This design was run with a modified .lib file in place of the original IHP SG13G2 PDK's. Gate delays, capacitances and power were changed (see the excerpt below), so these are not the results of the original IHP SG13G2. The PDK's .lef, .gds and wire RC files are unchanged.

`config.mk`:
```
export PLATFORM = ihp-sg13g2
export DESIGN_NAME = mt_pc_sched
export DESIGN_NICKNAME = d
export VERILOG_FILES = /design/src/rtl/mt_pc_sched.sv
export SDC_FILE = /design/constraint.sdc
export NUM_CORES = 1
export LEC_CHECK = 0
export ABC_CLOCK_PERIOD_IN_PS = 1770
export BUFFER_PORTS_ARGS = -buffer_cell sg13g2_buf_2
export CORE_ASPECT_RATIO = 0.6
export CORE_MARGIN = 18
export CORE_UTILIZATION = 29
export CTS_CLUSTER_DIAMETER = 100
export DETAILED_ROUTE_END_ITERATION = 10
export GPL_ROUTABILITY_DRIVEN = 1
export LIB_FILES = /design/modified/sg13g2_stdcell_typ_1p20V_25C.lib
export SLEW_MARGIN = 5
export SYNTH_ARGS = -nofsm -noshare
export SYNTH_HDL_FRONTEND = slang
export SYNTH_SLANG_ARGS = --single-unit
```
`constraint.sdc`:
```
create_clock -name clk -period 1.77 [get_ports clk]
set_clock_uncertainty 0.05 [all_clocks]
set_input_delay 0 -clock clk [delete_from_list [all_inputs] [get_ports clk]]
set_output_delay 0 -clock clk [all_outputs]
set_load 0.005 [all_outputs]
```
`src/rtl/mt_pc_sched.sv`:
```
// Per-thread PC file and round-robin IF scheduler for the fine-grained multithreaded pipeline.
// Latency: if_pc / imem_addr are combinational from registered if_tid and pc[]; selection updates at each edge.
// Backpressure: stall freezes selection and fetch increments; branch redirect and halt/resume still apply.
//
// Ports:
//   clk, rst_n                 clock, asynchronous active-low reset
//   stall                      global freeze of scheduler and fetch-driven PC increments
//   thread_en                  per-thread schedule enable mask
//   br_valid/br_tid/br_target  redirect from ID, highest priority PC write (applies under stall)
//   halt_*/resume_*            set/clear a thread's halt flag (halt wins on collision)
//   if_valid/if_tid/if_pc      fetch issued this cycle, its thread and PC
//   imem_addr                  {if_tid, if_pc}
//   pc_all                     all PCs, thread 0 in LSBs
//   halted                     current halt flags
module mt_pc_sched #(
    parameter int                NUM_THREADS = 4,
    parameter int                TID_W       = 2,
    parameter int                PC_W        = 7,
    parameter logic [PC_W-1:0]   RESET_PC    = '0
) (
    input  logic                        clk,
    input  logic                        rst_n,
    input  logic                        stall,
    input  logic [NUM_THREADS-1:0]      thread_en,
    input  logic                        br_valid,
    input  logic [TID_W-1:0]            br_tid,
    input  logic [PC_W-1:0]             br_target,
    input  logic                        halt_valid,
    input  logic [TID_W-1:0]            halt_tid,
    input  logic                        resume_valid,
    input  logic [TID_W-1:0]            resume_tid,
    output logic                        if_valid,
    output logic [TID_W-1:0]            if_tid,
    output logic [PC_W-1:0]             if_pc,
    output logic [TID_W+PC_W-1:0]       imem_addr,
    output logic [NUM_THREADS*PC_W-1:0] pc_all,
    output logic [NUM_THREADS-1:0]      halted
);

    localparam logic [TID_W-1:0] LAST_TID = TID_W'(NUM_THREADS - 1);

    logic [PC_W-1:0]        pc_q   [NUM_THREADS];
    logic [PC_W-1:0]        pc_nxt [NUM_THREADS];
    logic [NUM_THREADS-1:0] halted_q;
    logic [NUM_THREADS-1:0] halt_vec;
    logic [NUM_THREADS-1:0] resume_vec;
    logic [NUM_THREADS-1:0] halted_nxt;
    logic [NUM_THREADS-1:0] elig;
    logic [TID_W-1:0]       sel_tid;
    logic [TID_W-1:0]       cand;
    logic                   sel_found;

    // Halt and resume decode; halt is OR'd in after the resume mask so it wins a collision.
    always_comb begin
        halt_vec   = '0;
        resume_vec = '0;
        if (halt_valid)   halt_vec[halt_tid]     = 1'b1;
        if (resume_valid) resume_vec[resume_tid] = 1'b1;
        halted_nxt = (halted_q & ~resume_vec) | halt_vec;
        elig       = thread_en & ~halted_nxt;
    end

    // Round-robin search starting one past the current thread; current thread is tried last.
    always_comb begin
        sel_found = 1'b0;
        sel_tid   = if_tid;
        cand      = if_tid;
        for (int k = 1; k <= NUM_THREADS; k++) begin
            cand = TID_W'((int'(if_tid) + k) % NUM_THREADS);
            if (!sel_found && elig[cand]) begin
                sel_found = 1'b1;
                sel_tid   = cand;
            end
        end
    end

    // Redirect beats fetch increment. A thread being halted at this edge does not advance,
    // so it resumes at the instruction it was fetching.
    always_comb begin
        for (int i = 0; i < NUM_THREADS; i++) begin
            pc_nxt[i] = pc_q[i];
            if (br_valid && br_tid == TID_W'(i)) begin
                pc_nxt[i] = br_target;
            end else if (if_valid && !stall && if_tid == TID_W'(i) &&
                         !(halt_valid && halt_tid == TID_W'(i))) begin
                pc_nxt[i] = pc_q[i] + PC_W'(1);
            end
        end
    end

    always_ff @(posedge clk or negedge rst_n) begin
        if (!rst_n) begin
            for (int i = 0; i < NUM_THREADS; i++) pc_q[i] <= RESET_PC;
            halted_q <= '0;
            if_valid <= 1'b0;
            if_tid   <= LAST_TID;
        end else begin
            for (int i = 0; i < NUM_THREADS; i++) pc_q[i] <= pc_nxt[i];
            halted_q <= halted_nxt;
            if (!stall) begin
                if_valid <= sel_found;
                if (sel_found) if_tid <= sel_tid;
            end
        end
    end

    always_comb begin
        pc_all = '0;
        for (int i = 0; i < NUM_THREADS; i++) pc_all[i*PC_W +: PC_W] = pc_q[i];
    end

    assign if_pc     = pc_q[if_tid];
    assign imem_addr = {if_tid, if_pc};
    assign halted    = halted_q;

endmodule

```
`ihp-sg13g2_excerpts/config.mk`:
```
# Excerpt of ihp-sg13g2/config.mk
# A value set with ?= is a default, which the design's own settings replace.
export DONT_USE_CELLS += \
sg13g2_lgcp_1 \
sg13g2_sighold \
sg13g2_slgcp_1 \
sg13g2_dfrbp_2
export IO_PLACER_V ?= Metal2
export IO_PLACER_H ?= Metal3
export CORE_MARGIN ?= 17.5
export PLACE_DENSITY ?= 0.65
export MIN_ROUTING_LAYER    ?= Metal2
export MAX_ROUTING_LAYER    ?= Metal5
```
`ihp-sg13g2_excerpts/tech.lef`:
```
# Excerpt of ihp-sg13g2/lef/sg13g2_tech.lef
LAYER Metal1
  TYPE ROUTING ;
  DIRECTION HORIZONTAL ;
  PITCH 0.42 ;
  WIDTH 0.16 ;
END Metal1
LAYER Metal2
  TYPE ROUTING ;
  DIRECTION VERTICAL ;
  PITCH 0.48 ;
  WIDTH 0.20 ;
END Metal2
LAYER Metal3
  TYPE ROUTING ;
  DIRECTION HORIZONTAL ;
  PITCH 0.42 ;
  WIDTH 0.20 ;
END Metal3
LAYER Metal4
  TYPE ROUTING ;
  DIRECTION VERTICAL ;
  PITCH 0.48 ;
  WIDTH 0.20 ;
END Metal4
LAYER Metal5
  TYPE ROUTING ;
  DIRECTION HORIZONTAL ;
  PITCH 0.42 ;
  WIDTH 0.20 ;
END Metal5
# Excerpt of ihp-sg13g2/lef/sg13g2_stdcell.lef
SITE CoreSite
  CLASS CORE ;
  SIZE 0.48 BY 3.78 ;
END CoreSite
```
`ihp-sg13g2_excerpts/setRC.tcl`:
```
# Excerpt of ihp-sg13g2/setRC.tcl
# kohm/um and pF/um, for estimates until the routed wires are extracted.
set_layer_rc -layer Metal2 -resistance 2.53519E-03 -capacitance 1.69121E-04
set_layer_rc -layer Metal3 -resistance 1.54329E-03 -capacitance 1.82832E-04
set_layer_rc -layer Metal4 -resistance 6.31424E-04 -capacitance 1.66454E-04
set_layer_rc -layer Metal5 -resistance 6.84051E-04 -capacitance 8.57431E-05
set_wire_rc -signal -resistance 2.07259E-03 -capacitance 1.73072E-04
set_wire_rc -clock -resistance 2.48603E-03 -capacitance 1.44812E-04
```
`ihp-sg13g2_excerpts/modified/cells.lib`:
```
/* modified .lib (not the original values) */
/* An excerpt, not the whole library; the values are the modified ones that the flow read. Cells:
   for some kinds of gate, the type with the most instances after synthesis of run 1. Some cells of
   the worst setup path after layout of run 1 are included. Delay tables are given for some arcs of
   that path, cut to the rows and columns near its slews and loads. Of an arc's conditions, only
   those that set its delay on the path are kept. The other tables are samples, cut to their first
   index points. Other cells, attributes and tables are omitted. */
/* /design/modified/sg13g2_stdcell_typ_1p20V_25C.lib (modified) */
library (sg13g2_stdcell_typ_1p20V_25C) {
  delay_model : table_lookup;
  capacitive_load_unit (1,pf);
  leakage_power_unit : "1pW";
  time_unit : "1ns";
  voltage_unit : "1V";
  nom_voltage : 1.2;
  power_lut_template (POWER_7x7ds1) {
    variable_1 : input_transition_time;
    variable_2 : total_output_net_capacitance;
  }
  lu_table_template (TIMING_DELAY_7x7ds1) {
    variable_1 : input_net_transition;
    variable_2 : total_output_net_capacitance;
  }
  power_lut_template (passive_POWER_7x1ds1) {
    variable_1 : input_transition_time;
  }
  cell (sg13g2_a21oi_1) {
    area : 9.072;
    cell_leakage_power : 180.874;
    pin (Y) {
      direction : "output";
      function : "!((A1*A2)+B1)";
      timing () {
        related_pin : "A2";
        timing_sense : negative_unate;
        timing_type : combinational;
        cell_rise (TIMING_DELAY_7x7ds1) {
          index_1 ("0.0966, 0.174, 0.3294");
          index_2 ("0.001, 0.0234");
          values ( \
            "0.13383, 0.353616", \
            "0.161219, 0.398436", \
            "0.197, 0.477457" \
          );
        }
      }
      internal_power () {
        related_pin : "B1";
        rise_power (POWER_7x7ds1) {
          index_1 ("0.0186, 0.0966");
          index_2 ("0.001, 0.0234, 0.039");
          values ( \
            "0.00171973, 0.00206285, 0.0020312", \
            "0.00167415, 0.00187201, 0.00190884" \
          );
        }
      }
    }
    pin (A1) {
      direction : "input";
      capacitance : 0.00412907;
    }
    pin (A2) {
      direction : "input";
      capacitance : 0.0041778;
    }
    pin (B1) {
      direction : "input";
      capacitance : 0.00394326;
    }
  }
  cell (sg13g2_and2_1) {
    area : 9.072;
    cell_leakage_power : 335.768;
    pin (X) {
      direction : "output";
      function : "(A*B)";
    }
    pin (A) {
      direction : "input";
      capacitance : 0.00340703;
    }
    pin (B) {
      direction : "input";
      capacitance : 0.0033984;
    }
  }
  cell (sg13g2_and4_1) {
    area : 14.5152;
    pin (X) {
      direction : "output";
      function : "(A*B*C*D)";
      timing () {
        related_pin : "C";
        timing_sense : positive_unate;
        timing_type : combinational;
        cell_rise (TIMING_DELAY_7x7ds1) {
          index_1 ("0.0186, 0.0966");
          index_2 ("0.001, 0.0234");
          values ( \
            "0.142461, 0.229837", \
            "0.172184, 0.259863" \
          );
        }
      }
    }
    pin (A) {
      direction : "input";
      capacitance : 0.00317549;
    }
    pin (B) {
      direction : "input";
      capacitance : 0.00334436;
    }
    pin (C) {
      direction : "input";
      capacitance : 0.00333819;
    }
    pin (D) {
      direction : "input";
      capacitance : 0.00334886;
    }
  }
  cell (sg13g2_buf_1) {
    area : 7.2576;
    cell_leakage_power : 178.714;
    pin (X) {
      direction : "output";
      function : "A";
    }
    pin (A) {
      direction : "input";
      capacitance : 0.00301031;
    }
  }
  cell (sg13g2_buf_2) {
    area : 9.072;
    pin (X) {
      direction : "output";
      function : "A";
      timing () {
        related_pin : "A";
        timing_sense : positive_unate;
        timing_type : combinational;
        cell_rise (TIMING_DELAY_7x7ds1) {
          index_1 ("0.0186, 0.0966");
          index_2 ("0.001, 0.0468");
          values ( \
            "0.058311, 0.13125", \
            "0.0972487, 0.171312" \
          );
        }
      }
    }
    pin (A) {
      direction : "input";
      capacitance : 0.00348362;
    }
  }
  cell (sg13g2_dfrbpq_1) {
    area : 48.9888;
    cell_leakage_power : 842.351;
    pin (Q) {
      direction : "output";
      function : "IQ";
      timing () {
        related_pin : "CLK";
        timing_sense : non_unate;
        timing_type : rising_edge;
        cell_rise (TIMING_DELAY_7x7ds1) {
          index_1 ("0.0186, 0.0966");
          index_2 ("0.001, 0.0234");
          values ( \
            "0.146933, 0.208263", \
            "0.18225, 0.24412" \
          );
        }
      }
    }
    pin (CLK) {
      direction : "input";
      capacitance : 0.00307434;
      internal_power () {
        rise_power (passive_POWER_7x1ds1) {
          index_1 ("0.0186, 0.0966");
          values ( \
            "0.00872697, 0.0084218" \
          );
        }
      }
    }
    pin (D) {
      direction : "input";
      capacitance : 0.00157578;
    }
    pin (RESET_B) {
      direction : "input";
      capacitance : 0.00564619;
    }
    ff (IQ,IQN) {
      clear : "RESET_B'";
      clocked_on : "CLK";
      next_state : "D";
    }
  }
  cell (sg13g2_dlygate4sd3_1) {
    area : 16.3296;
    pin (X) {
      direction : "output";
      function : "A";
      timing () {
        related_pin : "A";
        timing_sense : positive_unate;
        timing_type : combinational;
        cell_fall (TIMING_DELAY_7x7ds1) {
          index_1 ("0.0186, 0.0966");
          index_2 ("0.0234, 0.039, 0.0648");
          values ( \
            "0.454534, 0.495587, 0.55831", \
            "0.49938, 0.539895, 0.603041" \
          );
        }
      }
    }
    pin (A) {
      direction : "input";
      capacitance : 0.00199733;
    }
  }
  cell (sg13g2_inv_1) {
    area : 5.4432;
    cell_leakage_power : 100.175;
    pin (Y) {
      direction : "output";
      function : "!(A)";
      timing () {
        related_pin : "A";
        timing_sense : negative_unate;
        timing_type : combinational;
        cell_rise (TIMING_DELAY_7x7ds1) {
          index_1 ("0.0186, 0.0966, 0.174");
          index_2 ("0.001, 0.0234");
          values ( \
            "0.0252946, 0.104423", \
            "0.0489951, 0.156676", \
            "0.0608349, 0.198067" \
          );
        }
      }
    }
    pin (A) {
      direction : "input";
      capacitance : 0.00384238;
    }
  }
  cell (sg13g2_mux4_1) {
    area : 38.1024;
    cell_leakage_power : 664.914;
    pin (X) {
      direction : "output";
      function : "(A0*(!S0*!S1))+(A1*(S0*!S1))+(A2*(!S0*S1))+(A3*(S0*S1))";
      timing () {
        related_pin : "A0";
        timing_sense : positive_unate;
        timing_type : combinational;
        cell_rise (TIMING_DELAY_7x7ds1) {
          index_1 ("0.0186, 0.0966");
          index_2 ("0.001, 0.0234");
          values ( \
            "0.20349, 0.321419", \
            "0.25226, 0.370389" \
          );
        }
      }
      internal_power () {
        related_pin : "S1";
        rise_power (POWER_7x7ds1) {
          index_1 ("0.0186, 0.0966, 0.174");
          index_2 ("0.001, 0.0234");
          values ( \
            "0.00594918, 0.00618854", \
            "0.0061839, 0.00647382", \
            "0.00640146, 0.00662074" \
          );
        }
      }
    }
    pin (A0) {
      direction : "input";
      capacitance : 0.00250416;
    }
    pin (A1) {
      direction : "input";
      capacitance : 0.00248377;
    }
    pin (A2) {
      direction : "input";
      capacitance : 0.00250295;
    }
    pin (A3) {
      direction : "input";
      capacitance : 0.00255853;
    }
    pin (S0) {
      direction : "input";
      capacitance : 0.0074239;
    }
    pin (S1) {
      direction : "input";
      capacitance : 0.00451624;
    }
  }
  cell (sg13g2_nand2_1) {
    area : 7.2576;
    cell_leakage_power : 135.68;
    pin (Y) {
      direction : "output";
      function : "!(A*B)";
    }
    pin (A) {
      direction : "input";
      capacitance : 0.0032611;
    }
    pin (B) {
      direction : "input";
      capacitance : 0.00336528;
    }
  }
  cell (sg13g2_nand4_1) {
    area : 10.8864;
    pin (Y) {
      direction : "output";
      function : "!(A*B*C*D)";
      timing () {
        related_pin : "C";
        timing_sense : negative_unate;
        timing_type : combinational;
        cell_fall (TIMING_DELAY_7x7ds1) {
          index_1 ("0.0966, 0.174");
          index_2 ("0.001, 0.0234");
          values ( \
            "0.152018, 0.416298", \
            "0.178006, 0.454097" \
          );
        }
      }
    }
    pin (A) {
      direction : "input";
      capacitance : 0.00324426;
    }
    pin (B) {
      direction : "input";
      capacitance : 0.00340168;
    }
    pin (C) {
      direction : "input";
      capacitance : 0.00342285;
    }
    pin (D) {
      direction : "input";
      capacitance : 0.00338925;
    }
  }
  cell (sg13g2_nor2_1) {
    area : 7.2576;
    cell_leakage_power : 111.947;
    pin (Y) {
      direction : "output";
      function : "!(A+B)";
    }
    pin (A) {
      direction : "input";
      capacitance : 0.00316231;
    }
    pin (B) {
      direction : "input";
      capacitance : 0.00303582;
    }
  }
  cell (sg13g2_nor2b_1) {
    area : 9.072;
    pin (Y) {
      direction : "output";
      function : "!(A+!B_N)";
      timing () {
        related_pin : "A";
        timing_sense : negative_unate;
        timing_type : combinational;
        cell_rise (TIMING_DELAY_7x7ds1) {
          index_1 ("0.0186, 0.0966, 0.174, 0.3294");
          index_2 ("0.001, 0.0234");
          values ( \
            "0.0448589, 0.213472", \
            "0.0739827, 0.258267", \
            "0.0896827, 0.300739", \
            "0.111097, 0.374637" \
          );
        }
      }
    }
    pin (A) {
      direction : "input";
      capacitance : 0.00304042;
    }
    pin (B_N) {
      direction : "input";
      capacitance : 0.00235657;
    }
  }
  cell (sg13g2_o21ai_1) {
    area : 9.072;
    cell_leakage_power : 301.403;
    pin (Y) {
      direction : "output";
      function : "!((A1+A2)*B1)";
      timing () {
        related_pin : "A1";
        timing_sense : negative_unate;
        timing_type : combinational;
        cell_rise (TIMING_DELAY_7x7ds1) {
          index_1 ("0.0186, 0.0966, 0.174");
          index_2 ("0.001, 0.0234, 0.039");
          values ( \
            "0.0574837, 0.192319, 0.284646", \
            "0.0819995, 0.220188, 0.312758", \
            "0.0979402, 0.244038, 0.336947" \
          );
        }
      }
    }
    pin (A1) {
      direction : "input";
      capacitance : 0.00340527;
    }
    pin (A2) {
      direction : "input";
      capacitance : 0.00337401;
    }
    pin (B1) {
      direction : "input";
      capacitance : 0.00324173;
    }
  }
  cell (sg13g2_or3_2) {
    area : 14.5152;
    cell_leakage_power : 286.247;
    pin (X) {
      direction : "output";
      function : "(A+B+C)";
      timing () {
        related_pin : "A";
        timing_sense : positive_unate;
        timing_type : combinational;
        cell_rise (TIMING_DELAY_7x7ds1) {
          index_1 ("0.0186, 0.0966, 0.174");
          index_2 ("0.001, 0.0468");
          values ( \
            "0.073724, 0.146645", \
            "0.117063, 0.190683", \
            "0.148113, 0.223741" \
          );
        }
      }
    }
    pin (A) {
      direction : "input";
      capacitance : 0.00258569;
    }
    pin (B) {
      direction : "input";
      capacitance : 0.00252154;
    }
    pin (C) {
      direction : "input";
      capacitance : 0.00239671;
    }
  }
  cell (sg13g2_xor2_1) {
    area : 14.5152;
    cell_leakage_power : 308.644;
    pin (X) {
      direction : "output";
      function : "(A^B)";
      timing () {
        related_pin : "B";
        timing_sense : positive_unate;
        timing_type : combinational;
        when : "!A";
        cell_fall (TIMING_DELAY_7x7ds1) {
          index_1 ("0.0966, 0.174, 0.3294");
          index_2 ("0.001, 0.0234, 0.039");
          values ( \
            "0.145831, 0.226894, 0.273034", \
            "0.173463, 0.256565, 0.303258", \
            "0.212637, 0.299796, 0.346576" \
          );
        }
      }
    }
    pin (A) {
      direction : "input";
      capacitance : 0.00677942;
    }
    pin (B) {
      direction : "input";
      capacitance : 0.00606002;
    }
  }
}
```
Results with the modified .lib:
### Word-level counts from Yosys, hierarchy flattened

Index checks and enable logic that the tools add are counted.

* word-level logic and storage cells: 112
* register bits: 35
* output and inout port bits: 51

* reductions and logical operators: 39
* eq/ne operators: 9
* magnitude comparators: 9
* add/sub/neg operators: 8
* muxes and demuxes: 33
* bitwise gates (word level): 7

Operators by type and width (number)
* two-way mux 7 bit: 10
* adder 7 x 1 -> 7 bit (second input constant): 4
* logical AND 1 bit: 22
* < comparator 2 x 3 -> 1 bit (second input constant): 6
* binary-select mux 7 bit (select 2 bit): 1
* equality test 2 bit (second input constant): 6
* two-way mux 1 bit: 10
* AND 4 bit: 2
* binary-select mux 1 bit (select 2 bit): 4
* logical NOT 1 bit: 8
* two-way mux 2 bit: 4
* two-way mux 4 bit: 2
* inverter 4 bit: 2
* nonzero test 2 bit: 4
* equality test 2 x 1 -> 1 bit (second input constant): 3
* logical NOT 2 bit: 3
* adder 2 x 1 -> 2 bit (second input constant): 2
* adder 2 bit (second input constant): 2
* demux 1 bit (select 2 bit): 2
* >= comparator 2 x 1 -> 1 bit (second input constant): 2
* bitwise OR 4 bit: 1
* nonzero test 4 bit: 1
* >= comparator 3 bit (second input constant): 1
* inverter 2 -> 3 bit: 1
* other kinds (2): 2

### Depth between registers and ports, before layout

Gate-level depths: netlist of run 1.

* depth after elaboration: 23
* mapped depth: 6
* depth with buffers taken out: 6

### Least setup slack after synthesis of run 1

No wires, ideal clock.

* path kind: register -> register
* from: register halted_q[3], in the netlist halted[3]
* to: register if_tid[0]
* data required time: 1.590 ns
* setup time: 0.130 ns
* buffers on the path: 0
* arrival: 1.646 ns
* stages on the path, launching flop included: 6
* slack: -0.056 ns
* path through: dfrbpq_1 -> a221oi_1 -> a221oi_1 -> a22oi_1 -> nand3b_1 -> xnor2_1

* longest elaborated chain between the ends: 17
* elaborated cells between the ends (all ways): 27

Ends and longest elaborated chain
* from (decl): line 44 `logic [NUM_THREADS-1:0] halted_q;`
* from (signal assigned): line 99 `halted_q <= halted_nxt;`
* AND 4 bit *: line 59 `halted_nxt = (halted_q & ~resume_vec) | halt_vec;`
* bitwise OR 4 bit *: line 59
* inverter 4 bit *: line 60 `elig = thread_en & ~halted_nxt;`
* AND 4 bit *: line 60
* binary-select mux 1 bit (select 2 bit): line 70 `if (!sel_found && elig[cand]) begin`
* two-way mux 1 bit (implied by the code): line 70
* two-way mux 1 bit: line 70
* logical NOT 1 bit: line 70
* logical AND 1 bit: line 70
* two-way mux 1 bit: line 70
* logical NOT 1 bit: line 70
* logical AND 1 bit: line 70
* two-way mux 1 bit: line 70
* logical NOT 1 bit: line 70
* logical AND 1 bit: line 70
* nonzero test 4 bit (no source line) or two-way mux 1 bit (tied branches)
* AND reduction 3 bit (no source line)
* to (signal assigned): line 102 `if (sel_found) if_tid <= sel_tid;`
* to (decl): line 33 `output logic [TID_W-1:0] if_tid,`

Mark *: on every way between the ends. The rest lies on a longest branch, timed or not. The select of a mux whose other input is x is not followed.
A chain may end at the register's enable or synchronous reset.

### Final worst setup path of run 1

* from: input port stall
* to: register pc_q, in the netlist pc_all[13]

* longest elaborated chain between the ends: 5

Ends and longest elaborated chain
* from (decl): line 23 `input logic stall,`
* logical NOT 1 bit
* logical AND 1 bit (3 in series): line 84 `end else if (if_valid && !stall && if_tid == TID_W'(i) &&`
* nonzero test 2 bit (no source line)
* to (decl): line 42 `logic [PC_W-1:0] pc_q [NUM_THREADS];`

Every way passes these cells.

### Cells and area after synthesis of run 1, for the excerpt's cell types

Instances and area
* dfrbpq_1: number 35, area of all instances 1714.6 um^2
* a21oi_1: number 28, area of all instances 254.0 um^2
* nor2_1: number 26, area of all instances 188.7 um^2
* nand2_1: number 21, area of all instances 152.4 um^2
* xor2_1: number 17, area of all instances 246.8 um^2
* buf_1: number 17, area of all instances 123.4 um^2
* inv_1: number 15, area of all instances 81.6 um^2
* mux4_1: number 9, area of all instances 342.9 um^2
* o21ai_1: number 8, area of all instances 72.6 um^2
* nand4_1: number 6, area of all instances 65.3 um^2
* and2_1: number 5, area of all instances 45.4 um^2
* and4_1: number 4, area of all instances 58.1 um^2
* nor2b_1: number 4, area of all instances 36.3 um^2
* or3_2: number 1, area of all instances 14.5 um^2
* types not in the excerpt (13): number 56, area of all instances 667.6 um^2
* total: number 252, area of all instances 4064.1 um^2

### Worst setup path after layout of run 1, arc by arc

With extracted wires. A load is pins plus wire; the timer also models wire resistance, so a delay can differ from the table's value at that load.

* path kind: input -> register
* input arrival: 0.0000 ns

Arc by arc
* dlygate4sd3_1: arc A -> X, edge in and out fall -> fall, wire delay to the input 0.0000 ns, slew at the input 0.0000 ns, fanout 5, output load 0.0238 pF, arc delay 0.4448 ns, output arrival 0.4448 ns
* nor2b_1: arc A -> Y, edge in and out fall -> rise, wire delay to the input 0.0003 ns, slew at the input 0.1025 ns, fanout 1, output load 0.0040 pF, arc delay 0.1005 ns, output arrival 0.5457 ns
* buf_2: arc A -> X, edge in and out rise -> rise, wire delay to the input 0.0000 ns, slew at the input 0.0860 ns, fanout 5, output load 0.0267 pF, arc delay 0.1332 ns, output arrival 0.6790 ns
* and4_1: arc C -> X, edge in and out rise -> rise, wire delay to the input 0.0003 ns, slew at the input 0.0677 ns, fanout 2, output load 0.0139 pF, arc delay 0.2116 ns, output arrival 0.8909 ns
* and2_1: arc B -> X, edge in and out rise -> rise, wire delay to the input 0.0001 ns, slew at the input 0.0837 ns, fanout 5, output load 0.0256 pF, arc delay 0.1807 ns, output arrival 1.0717 ns
* nand4_1: arc C -> Y, edge in and out rise -> fall, wire delay to the input 0.0003 ns, slew at the input 0.1177 ns, fanout 1, output load 0.0085 pF, arc delay 0.2488 ns, output arrival 1.3208 ns
* xor2_1: arc B -> X, edge in and out fall -> fall, wire delay to the input 0.0001 ns, slew at the input 0.1943 ns, fanout 1, output load 0.0053 pF, arc delay 0.1945 ns, output arrival 1.5155 ns
* a21oi_1: arc A2 -> Y, edge in and out fall -> rise, wire delay to the input 0.0000 ns, slew at the input 0.1026 ns, fanout 1, output load 0.0028 pF, arc delay 0.1535 ns, output arrival 1.6690 ns

* arrival: 1.6690 ns
* data required time: 1.7768 ns
* slack: 0.1078 ns

Results with the modified .lib:
==> results of run 1 <==
[worst max-delay path, cell delays in order]
cell	delay, ns
sg13g2_dlygate4sd3_1	0.44
sg13g2_nor2b_1	0.10
sg13g2_buf_2	0.13
sg13g2_and4_1	0.21
sg13g2_and2_1	0.18
sg13g2_nand4_1	0.25
sg13g2_xor2_1	0.19
sg13g2_a21oi_1	0.15
[worst paths after layout]
check / to / cells past startpoint
setup / recovery: pc_all[13] / 8
hold / removal: pc_all[12] / 1
setup reg to reg: if_tid[1] / 6
hold reg to reg: if_valid / 2
max in group asynchronous: pc_all[16] / 2
min in group clk: halted[3] / 3
[synthesized netlist by cell type, types with 5 or more instances]
| cell type | count | area [um^2] |
|---|---|---|
| sg13g2_a21oi_1 | 28 | 254 |
| sg13g2_a221oi_1 | 5 | 72.6 |
| sg13g2_and2_1 | 5 | 45.4 |
| sg13g2_buf_1 | 17 | 123 |
| sg13g2_dfrbpq_1 | 35 | 1710 |
| sg13g2_inv_1 | 15 | 81.6 |
| sg13g2_mux4_1 | 9 | 343 |
| sg13g2_nand2_1 | 21 | 152 |
| sg13g2_nand3_1 | 11 | 99.8 |
| sg13g2_nand3b_1 | 7 | 88.9 |
| sg13g2_nand4_1 | 6 | 65.3 |
| sg13g2_nor2_1 | 26 | 189 |
| sg13g2_o21ai_1 | 8 | 72.6 |
| sg13g2_xnor2_1 | 12 | 174 |
| sg13g2_xor2_1 | 17 | 247 |
[kinds of logic after synthesis]
logic type / after synthesis / synth area share
XOR/XNOR: 29 / 0.104
AND/OR/NAND/NOR: 98 / 0.218
multiplexers: 10 / 0.0888
flip-flops: 35 / 0.422
AO/OA/AOI/OAI: 47 / 0.116
buffers and inverters: 33 / 0.0522
[state kept, by name, summed over array words and instances (netlist names)]
register  count
if_valid      1
pc_all       28
halted        4
if_tid        2
[timing repair]
action / CTS / global route
cloned: 0 / 0
endpoints found under the setup margin: 1 / 13
setup buffers: 0 / 2
pin swaps: 0 / 2
hold buffers: 8 / 0
resized for setup: 1 / 5
hold endpoints to repair: 8 / 0
[final cells by class]
class                   instances  area share
inverters                      16      0.0173
repair buffers                110       0.194
flip-flops and latches         35       0.328
multi-input cells             184       0.409
clock buffers                  16      0.0519
[metal layers]
| layer | wire length (um) | up-vias | track usage |
|---|---|---|---|
| Metal1 | - | 1122 | - |
| Metal2 | 5520 | 974 | 0.148 |
| Metal3 | 4290 | 47 | 0.0855 |
| Metal4 | 298 | 0 | 0.000969 |
| Metal5 | 0 | - | 0 |
[power breakdown]
part	total, mW	internal, mW	switching, mW
Combinational	1.48	0.838	0.644
Sequential	1.48	1.16	0.315
Clock	0.778	0.514	0.263
[metrics by stage]
stage / hold WS (ns) / power, mW / worst slack (ns) / std cells
final: 0.0167 / 3.74 / 0.108 / 361
after global routing: 0.00494 / 3.95 / -0.0121 / 361
after CTS: 0.00240 / 3.75 / 0.0107 / 360
after detailed placement: 0.179 / 2.94 / -0.0726 / 336
after global placement: 0.171 / 2.92 / -0.00648 / 336
after floorplan: 0.0412 / 2.18 / -0.0559 / 252
==> impl.org, run 1 <==
** Status
- Outcome :: complete, no violations

** Clock network
- Clock sink count :: 35
- CTS tree :: built
- Number of CTS-inserted buffers :: 9
- The clock reaches the later pin of the worst-skew pair after 0.19 ns.
- The clock passes through at most 2 buffers.
- Clock root cell :: sg13g2_buf_8
- Number of H-tree levels :: 3
- Clock transition at path regs :: 0.03 ns

** Yosys
- Top_reg_cell synth :: sg13g2_dfrbpq_1
- In this run, distinct cell masters in the synthesized netlist total 27.
- Total nets after synthesis :: 275
- The average instance in the mapped netlist occupies 16.1 um^2.
- For this run, the number of Yosys warnings is 1.
- Counting flops and latches in the post-synthesis netlist gives 35.
- For this run, the register share of the synthesized area comes to 0.422.
- Synthesized netlist cell count :: 252
- Netlist area before placement :: 0.00406 mm^2

** Power
- Dividing total power by cell area gives a power density of 713 mW/mm^2.
- IR drop worst, VDD :: 0.00948 V
- In this run the static leakage power is 886 nW.

** Global routing
- Largest net degree at the start of global routing :: 9
- The number of antenna violations at the first check in global routing came to 0.
- Vias in the first global route :: 2135
- For this run, the total global-route usage over all layers was measured as 0.0563.
- Global-route wire length before repair :: 15100 um
- Global route overflow :: 0

** Worst setup path
- Required time at the worst-slack endpoint :: 1.78 ns
- STA classifies the critical path endpoint as a flip-flop.
- The worst register-to-register path begins at halted[3].
- Type of the worst setup path :: in -> reg
- Setup crit start :: stall
- Maximum net fanout on the critical path :: 5
- Data arrival time at the worst-slack endpoint :: 1.67 ns
- In this run the register-to-register setup slack is 0.13 ns.
- Nature of the critical path startpoint :: primary input

** Layout
- 0 antenna diodes ended up in the layout.
- At the end of the flow the core is filled with cells to 0.380.
- Summing all multi-input logic gate instances after layout gives 0.00214 mm^2.
- After routing the design area is 0.00524 mm^2.
- Commonest cells after routing, fill and taps aside :: 81 x sg13g2_buf_2, 34 x sg13g2_dfrbpq_1, 27 x sg13g2_a21oi_1, 27 x sg13g2_buf_1, 26 x sg13g2_nor2_1
- Across the whole layout, storage elements account for 0.00172 mm^2.
- After filler insertion, the fill cell instance count of the layout stands at 901.
- Area added between synthesis and finish :: 28.9%
- For this run, the post-layout net count is 379.
- Fraction of layout instances using a drive strength above 1 :: 0.274
- Leaving out fill and tap cells, the most frequent cell in the layout is sg13g2_buf_2.

** Timing
- Pins over their fanout limit :: 0
- Slew @ Worst Pin :: 0.616 ns
- Timing would allow up to 0.602 GHz.
- Final setup vio count :: 0
- Post-layout min period :: 1.66 ns
- The hold violation total from the final report was 0.
- Rel. slew slack :: 0.754
- Ratio of final minimum period to clock period :: 0.939
- Setup TNS Final :: 0 ns
- The count of final max-slew check failures is 0.

** Route
- After detailed routing, the number of vias per cell comes to 5.94.
- 1st-iter DRT viols :: 162
- Antenna-violating nets left :: 0
- Residual DRC :: 0
- Pre-antenna DRT Iters :: 4
- Routed length per instance :: 28.0 um
- The detailed router placed 2143 vias in this run.
- For this block, the routed nets add up to 10100 um of wire.

** Die
- The floorplan step defined a die boundary enclosing 0.0241 mm^2.
- Placeable core region :: 0.0138 mm^2
- For this configuration, the core starts out at a cell density of 0.294.
- Std-Cell Rows :: 24
- The design received a total of 0 well taps at floorplan.
- 74 I/O pins were placed.
- The die is 189 um wide.
- The die is 128 um tall.

** Placed design
- Area post-placement :: 0.00482 mm^2
- Port bufs :: 73
- Global placer's final weighted congestion :: 0.481
- Estimated wirelength of the detail-placed design :: 8150 um

** Hold path
- In this run the worst hold path is classified as in -> async.

** Run
- Count of max-cap constraint violations :: 0
Note: power is estimated with default switching activity, not from simulation.
==> run 2: changes to the inputs <==
CORE_ASPECT_RATIO = 0.7   (was 0.6)
Results with the modified .lib:
==> run 2 against run 1 <==
  * Clock power about the same
  * Largest power group is now combinational cells
  * Setup slack got worse by 0.020 ns
  * Non-clock buffer count increased by 2
  * Count of clock-buffer cells in the layout unchanged
  * Power decreased by 0.33%
==> impl.org, run 2 (synthesis gave the netlist of run 1 again) <==
** Die
- For this configuration, the core starts out at a cell density of 0.305.
- Std-Cell Rows :: 25
- Die ar. :: 0.0240 mm^2
- Horizontal die dimension :: 177 um
- Placeable core region :: 0.0133 mm^2
- From bottom edge to top edge, the die measures 135 um.
- Ports :: 74
- Taps Inserted :: 0

** Worst setup path
- Along the worst path, the maximum fanout reaches 3.
- STA classifies the critical path startpoint as a flip-flop.
- The slowest stage of the critical path is the sg13g2_a22oi_1 cell.
- At the worst endpoint, the arrival time is 1.71 ns.
- The largest single stage delay on the critical path is 0.33 ns.
- The critical path goes through a221oi_1, a221oi_1, a22oi_1, nand2b_1, mux2_1.
- Type of the worst setup path :: reg -> reg
- Endpoint kind of the worst setup timing path :: flip-flop
- Setup crit start :: halted[3]
- The startpoint identified for the worst register-to-register timing path is halted[3].
- The cell that appears most often on the critical path is sg13g2_a221oi_1.
- For the worst setup path, the data required time is 1.80 ns.
- The number of buffers and inverters on the critical path is 0.
- Top cell family by delay on the critical path :: compound AO/OA/AOI/OAI gates

** Timing
- At the pin with the least slew margin, the transition time is 0.652 ns.
- Counting I/O delays and the setup requirement, the final critical path takes 1.68 ns.
- Setup slack on the critical path of the routed design comes to 0.0877 ns.
- Setup repair after global routing could not meet its margin everywhere.
- Max Clock Freq :: 0.594 GHz
- Rel. slew slack :: 0.740
- Setup TNS Final :: 0 ns
- Pins Over Slew Limit :: 0
- Ratio of final minimum period to clock period :: 0.950
- Pins over their fanout limit :: 0
- Final hold violation count :: 0
- Setup violations remaining at the end of the flow were counted as 0.

** Layout
- Non-filler cells, final :: 363
- In the layout the commonest cells are 81 x sg13g2_buf_2, 34 x sg13g2_dfrbpq_1, 29 x sg13g2_buf_1, 27 x sg13g2_a21oi_1, 26 x sg13g2_nor2_1.
- In the final layout, the share of cells above drive strength 1 is 0.264.
- After the last flow step, the layout net total stands at 381.
- Area used by multi-input combinational logic :: 0.00215 mm^2
- The register with the most flip-flops in the layout has 28 of them.
- The repair_antennas step left the layout with diodes totalling 0.
- After filler insertion, the fill cell instance count of the layout stands at 868.
- Register area :: 0.00172 mm^2
- Commonest non-fill, non-tap cell in the layout :: sg13g2_buf_2
- Area added between synthesis and finish :: 29.3%

** Route
- For this block, the initial DRC count from the detailed router was 130.
- The pre-antenna-repair detailed-routing pass consisted of 4 iterations.
- After detailed routing, the number of remaining DRC violations is 0.
- After detailed routing, the average wire length per cell comes to 27.4 um.
- Routed via count :: 2136
- Antenna-violating nets left :: 0
- After detailed routing, the number of vias per cell comes to 5.88.
- Summed over all layers, the routed wires come to 9930 um.

** Placed design
- Estimated wirelength of the detail-placed design :: 8170 um
- In this run, placement finished with an instance count of 337.
- Global placer's final weighted congestion :: 0.466
- Port bufs :: 73
- Before CTS, the worst setup slack after placement is 0.00502 ns.

** Global routing
- Total routing resource utilization after global routing :: 0.0573
- Global route overflow :: 0
- Entering global routing, the biggest net connects 9 pins.
- The via count of the first global-routing pass came to 2233.
- Antenna violations before repair :: 0
- The first global-routing pass estimated 15300 um of wire.

** Clock network
- The root buffer cell chosen for the clock tree is sg13g2_buf_8.
- CTS tree :: built
- Counting along the longest clock path gives a buffer depth of 2.
- Number of H-tree levels :: 3
- Clock sink count :: 35
- Clock transition at path regs :: 0.03 ns
- Skew-Pair Late Insertion Delay :: 0.20 ns
- Number of CTS-inserted buffers :: 9

** Power
- Static leakage :: 835 nW
- PwrDens :: 709 mW/mm^2
- The worst-case IR drop observed on VDD is 0.00820 V.
- Total power draw :: 3.72 mW

** Status
- The flow ran to the end, and the final reports show no timing, DRC or antenna violations.

** Hold path
- The tightest min-delay check is of the in -> reg type.
- In this run the most critical hold path is launched from stall.

** Run
- Count of max-cap constraint violations :: 0
-- run 2: worst register-to-register path, stage delays in order, from the launching register on --
cell	delay [ns]
sg13g2_dfrbpq_2	0.18
sg13g2_a221oi_1	0.30
sg13g2_a221oi_1	0.30
sg13g2_a22oi_1	0.33
sg13g2_nand2b_1	0.17
sg13g2_mux2_1	0.23
-- run 2: layout make-up --
cell class,instances,area share
Clock buffer,16,0.0518
Inverter,16,0.0169
Multi-Input combinational cell,184,0.408
Sequential cell,35,0.327
Timing Repair Buffer,112,0.196
-- run 2: stage by stage --
| step | area [um^2] | hold WS, ns | utilization |
|---|---|---|---|
| 5_1_grt | 5260 | 0.0995 | 0.394 |
| 2_1_floorplan | 4070 | 0.0412 | - |
| 4_1_cts | 5240 | 0.0490 | 0.393 |
| 6_report | 5260 | 0.0764 | 0.394 |
| 3_3_place_gp | 4820 | 0.165 | 0.361 |
| 3_5_place_dp | 4820 | 0.165 | 0.361 |
-- run 2: worst paths after layout --
| check | slack (ns) | depth (start not counted) | endpoint |
|---|---|---|---|
| max | 0.09 | 5 | if_tid[1] |
| min | 0.08 | 3 | if_valid |
| max reg2reg | 0.09 | 5 | if_tid[1] |
| min reg2reg | 0.32 | 2 | if_valid |
| max in group asynchronous | 0.80 | 4 | pc_all[11] |
| min in group asynchronous | 0.38 | 2 | pc_all[22] |
-- run 2: repair_timing --
item | in CTS | in global routing
hold buffers | 9 | 0
endpoints found under the hold margin | 12 | 0
resized for setup | 0 | 2
endpoints found under the setup margin | 0 | 7
setup buffers | 0 | 2
-- run 2: report_power, final --
| group | internal (mW) | switching, mW |
|---|---|---|
| sequential | 1.16 | 0.289 |
| clock | 0.514 | 0.265 |
| combinational | 0.835 | 0.659 |
-- run 2: per-layer routing --
layer | global-route usage | wire [um]
Metal2 | 0.146 | 5520
Metal3 | 0.0903 | 4240
Metal4 | 0 | 171
Metal5 | 0 | 0
==> run 3: changes to the inputs <==
ABC_CLOCK_PERIOD_IN_PS = not set   (was 1770)
REMOVE_ABC_BUFFERS = 1   (was not set)
clock period = 1.9 ns   (was 1.77 ns; I/O delays follow)
Results with the modified .lib:
==> run 3 against run 2 <==
  * Register-to-register slack better by 0.06 ns
  * Via count fell by 0.42%
  * Core utilization decreased by 0.69 points
  * Combinational power decreased by 9%
  * Global-route usage rose by 0.067 points
  * Worst hold slack worse by 0.053 ns
  * Critical path type unchanged
  * Critical endpoint unchanged
  * Largest cell class unchanged
  * Largest power group is now sequential cells
  * Highest routed layer unchanged
==> impl.org, run 3 (synthesis gave the netlist of run 1 again) <==
** Worst setup path
- Most common cell on crit path :: sg13g2_a221oi_1
- Combined buffer and inverter count along the critical path :: 0
- The slowest stage of the critical path is the sg13g2_a221oi_1 cell.
- In this run the register-to-register setup slack is 0.14 ns.
- At the worst endpoint, the arrival time is 1.78 ns.
- At the worst endpoint, the required time is 1.93 ns.
- STA classifies the critical path endpoint as a flip-flop.
- The worst setup path is launched from a flip-flop.
- In this run the worst path has a maximum fanout of 3.
- Crit-path max cell delay :: 0.38 ns
- Traced cell by cell, the critical path runs through a221oi_1, a221oi_1, a22oi_1, nand2b_1, mux2_1.
- Crit Reg-Reg Startpoint :: halted[3]
- For the worst flop-to-flop path, the logic depth is 5.
- Type of the worst setup path :: reg -> reg
- In this run the critical register-to-register path is captured at if_tid[1].
- Grouping stages by cell kind, the critical path spends the most delay in compound AO/OA/AOI/OAI gates.

** Timing
- The hold violation total from the final report was 0.
- Ratio of final minimum period to clock period :: 0.924
- Slew @ Worst Pin :: 0.573 ns
- Setup violations remaining at the end of the flow were counted as 0.
- Post-layout min period :: 1.76 ns
- Max Clock Freq :: 0.569 GHz
- The count of final max-slew check failures came to 0.
- The worst pin sits at a relative slew slack of 0.771.
- Setup TNS Final :: 0 ns
- The number of max-fanout violations in the final report is 0.
- In the post-route analysis, the smallest setup slack over all paths is 0.144 ns.

** Layout
- The register with the most flip-flops in the layout has 28 of them.
- Of the cells placed in the final design, the portion with a size suffix greater than 1 is 0.261.
- Antenna diode count :: 0
- Commonest non-fill, non-tap cell in the layout :: sg13g2_buf_2
- Area added between synthesis and finish :: 27.1%
- The top cell types in the final layout, fill and taps aside, are 79 x sg13g2_buf_2, 35 x sg13g2_dfrbpq_1, 28 x sg13g2_a21oi_1, 26 x sg13g2_nor2_1, 22 x sg13g2_buf_1.
- Nets :: 373

** Clock network
- Clock transition at path regs :: 0.03 ns
- At the later pin of the worst-skew pair, clock insertion delay measures 0.19 ns.
- TritonCTS built the clock tree.
- Number of H-tree levels :: 3
- Maximum clock insertion buffer count :: 2
- Clock tree synthesis inserted a total of 9 buffers.
- The cell sitting at the root of the clock tree is a sg13g2_buf_8.
- Clock sink count :: 35

** Run
- Across the run, the number of max-cap violations was 0.

** Placed design
- Worst slack, placed :: -0.124 ns
- Global placer's final weighted congestion :: 0.481
- During placement, the flow inserted port buffers numbering 73.
- After legalization and detailed placement, the total HPWL measured 8300 um.

** Global routing
- Entering global routing, the biggest net connects 9 pins.
- The first global-routing pass estimated 15300 um of wire.
- Vias in the first global route :: 2178
- After global routing, the most crowded layer is Metal2.
- For this run, global-route usage on Metal3 was measured as 0.0833.
- For this run, global-route usage on Metal2 was measured as 0.154.
- Across every metal layer, demand over resource in global routing totals 0.0580.
- Global routing finished with a remaining overflow of 0.
- Metal4 Track Usage GR :: 0.00463
- Antenna violations before repair :: 0

** Route
- Vias/cell :: 6.03
- Routed via count :: 2127
- Pre-antenna DRT Iters :: 4
- Residual DRC :: 0
- 1st-iter DRT viols :: 151
- After detailed routing, the average wire length per cell comes to 28.3 um.
- The final layout contains routed wiring with a total length of 10000 um.
- The detail route stage leaves a number of antenna-violating nets equal to 0.

** Hold path
- Class of the tightest hold or removal check :: in -> async

** Die
- Die Span Y :: 135 um
- Std-Cell Rows :: 25
- Horizontal die dimension :: 177 um
- For this configuration, the core starts out at a cell density of 0.305.
- The flow inserted 0 tap cells.
- Ports :: 74
- Placeable core region :: 0.0133 mm^2
- The die covers 0.0240 mm^2.

** Power
- IR analysis of the VDD net gives a maximum drop of 0.00453 V.
- Static leakage :: 851 nW
- In this run the power density over the cells is 663 mW/mm^2.

** Status
- The run finished with clean final reports.
-- run 3: changes by cell type in the layout (fill, tap and decap cells not counted) --
cell | previous run | this run
sg13g2_dlygate4sd3_1 | 9 | 8
sg13g2_a21oi_2 | 1 | 0
sg13g2_a21oi_1 | 27 | 28
sg13g2_buf_2 | 81 | 79
sg13g2_buf_1 | 29 | 22
sg13g2_dfrbpq_2 | 1 | 0
sg13g2_dfrbpq_1 | 34 | 35
-- run 3: layout make-up --
cell class / instances / area [um^2]
Fill cell: 847 / 8170
Timing Repair Buffer: 104 / 962
Clock buffer: 14 / 258
Multi-Input combinational cell: 184 / 2140
Sequential cell: 35 / 1710
Inverter: 16 / 88.9
-- run 3: worst max-delay path by stage --
stage,cells past startpoint,slack (ns),end,start
3_3_place_gp,7,-0.06,if_tid[1],halt_valid
6_report,5,0.14,if_tid[1],halted[3]
2_1_floorplan,6,0.02,pc_all[6],if_tid[1]
5_1_grt,8,-0.001,if_tid[1],halt_valid
3_5_place_dp,7,-0.12,if_tid[1],halt_valid
4_1_cts,6,0.04,pc_all[27],if_valid
-- run 3: routing by layer --
metal / vias up / wire, um
Metal4: 0 / 371
Metal1: 1110 / -
Metal5: - / 0
Metal3: 43 / 4110
Metal2: 974 / 5520
-- run 3: power breakdown --
group / internal, mW / total [mW] / switching (mW)
Sequential: 1.08 / 1.36 / 0.281
Combinational: 0.765 / 1.36 / 0.599
Clock: 0.464 / 0.697 / 0.232
-- run 3: through the flow --
| stage | hold slack [ns] | instances | instance area, um^2 | power [mW] | util |
|---|---|---|---|---|---|
| after floorplan | 0.0412 | 235 | 3940 | 1.96 | - |
| after global placement | 0.174 | 328 | 4750 | 2.71 | 0.356 |
| after detailed placement | 0.175 | 328 | 4750 | 2.74 | 0.356 |
| after CTS | 0.0134 | 350 | 5140 | 3.46 | 0.385 |
| after global routing | 0.00935 | 353 | 5160 | 3.63 | 0.387 |
| final | 0.0234 | 353 | 5160 | 3.42 | 0.387 |
-- run 3: what timing repair did --
action	in CTS	in global routing
setup buffers	0	3
hold buffers	8	0
setup endpoints to repair	0	9
hold endpoints to repair	8	0
gates resized for setup	0	1
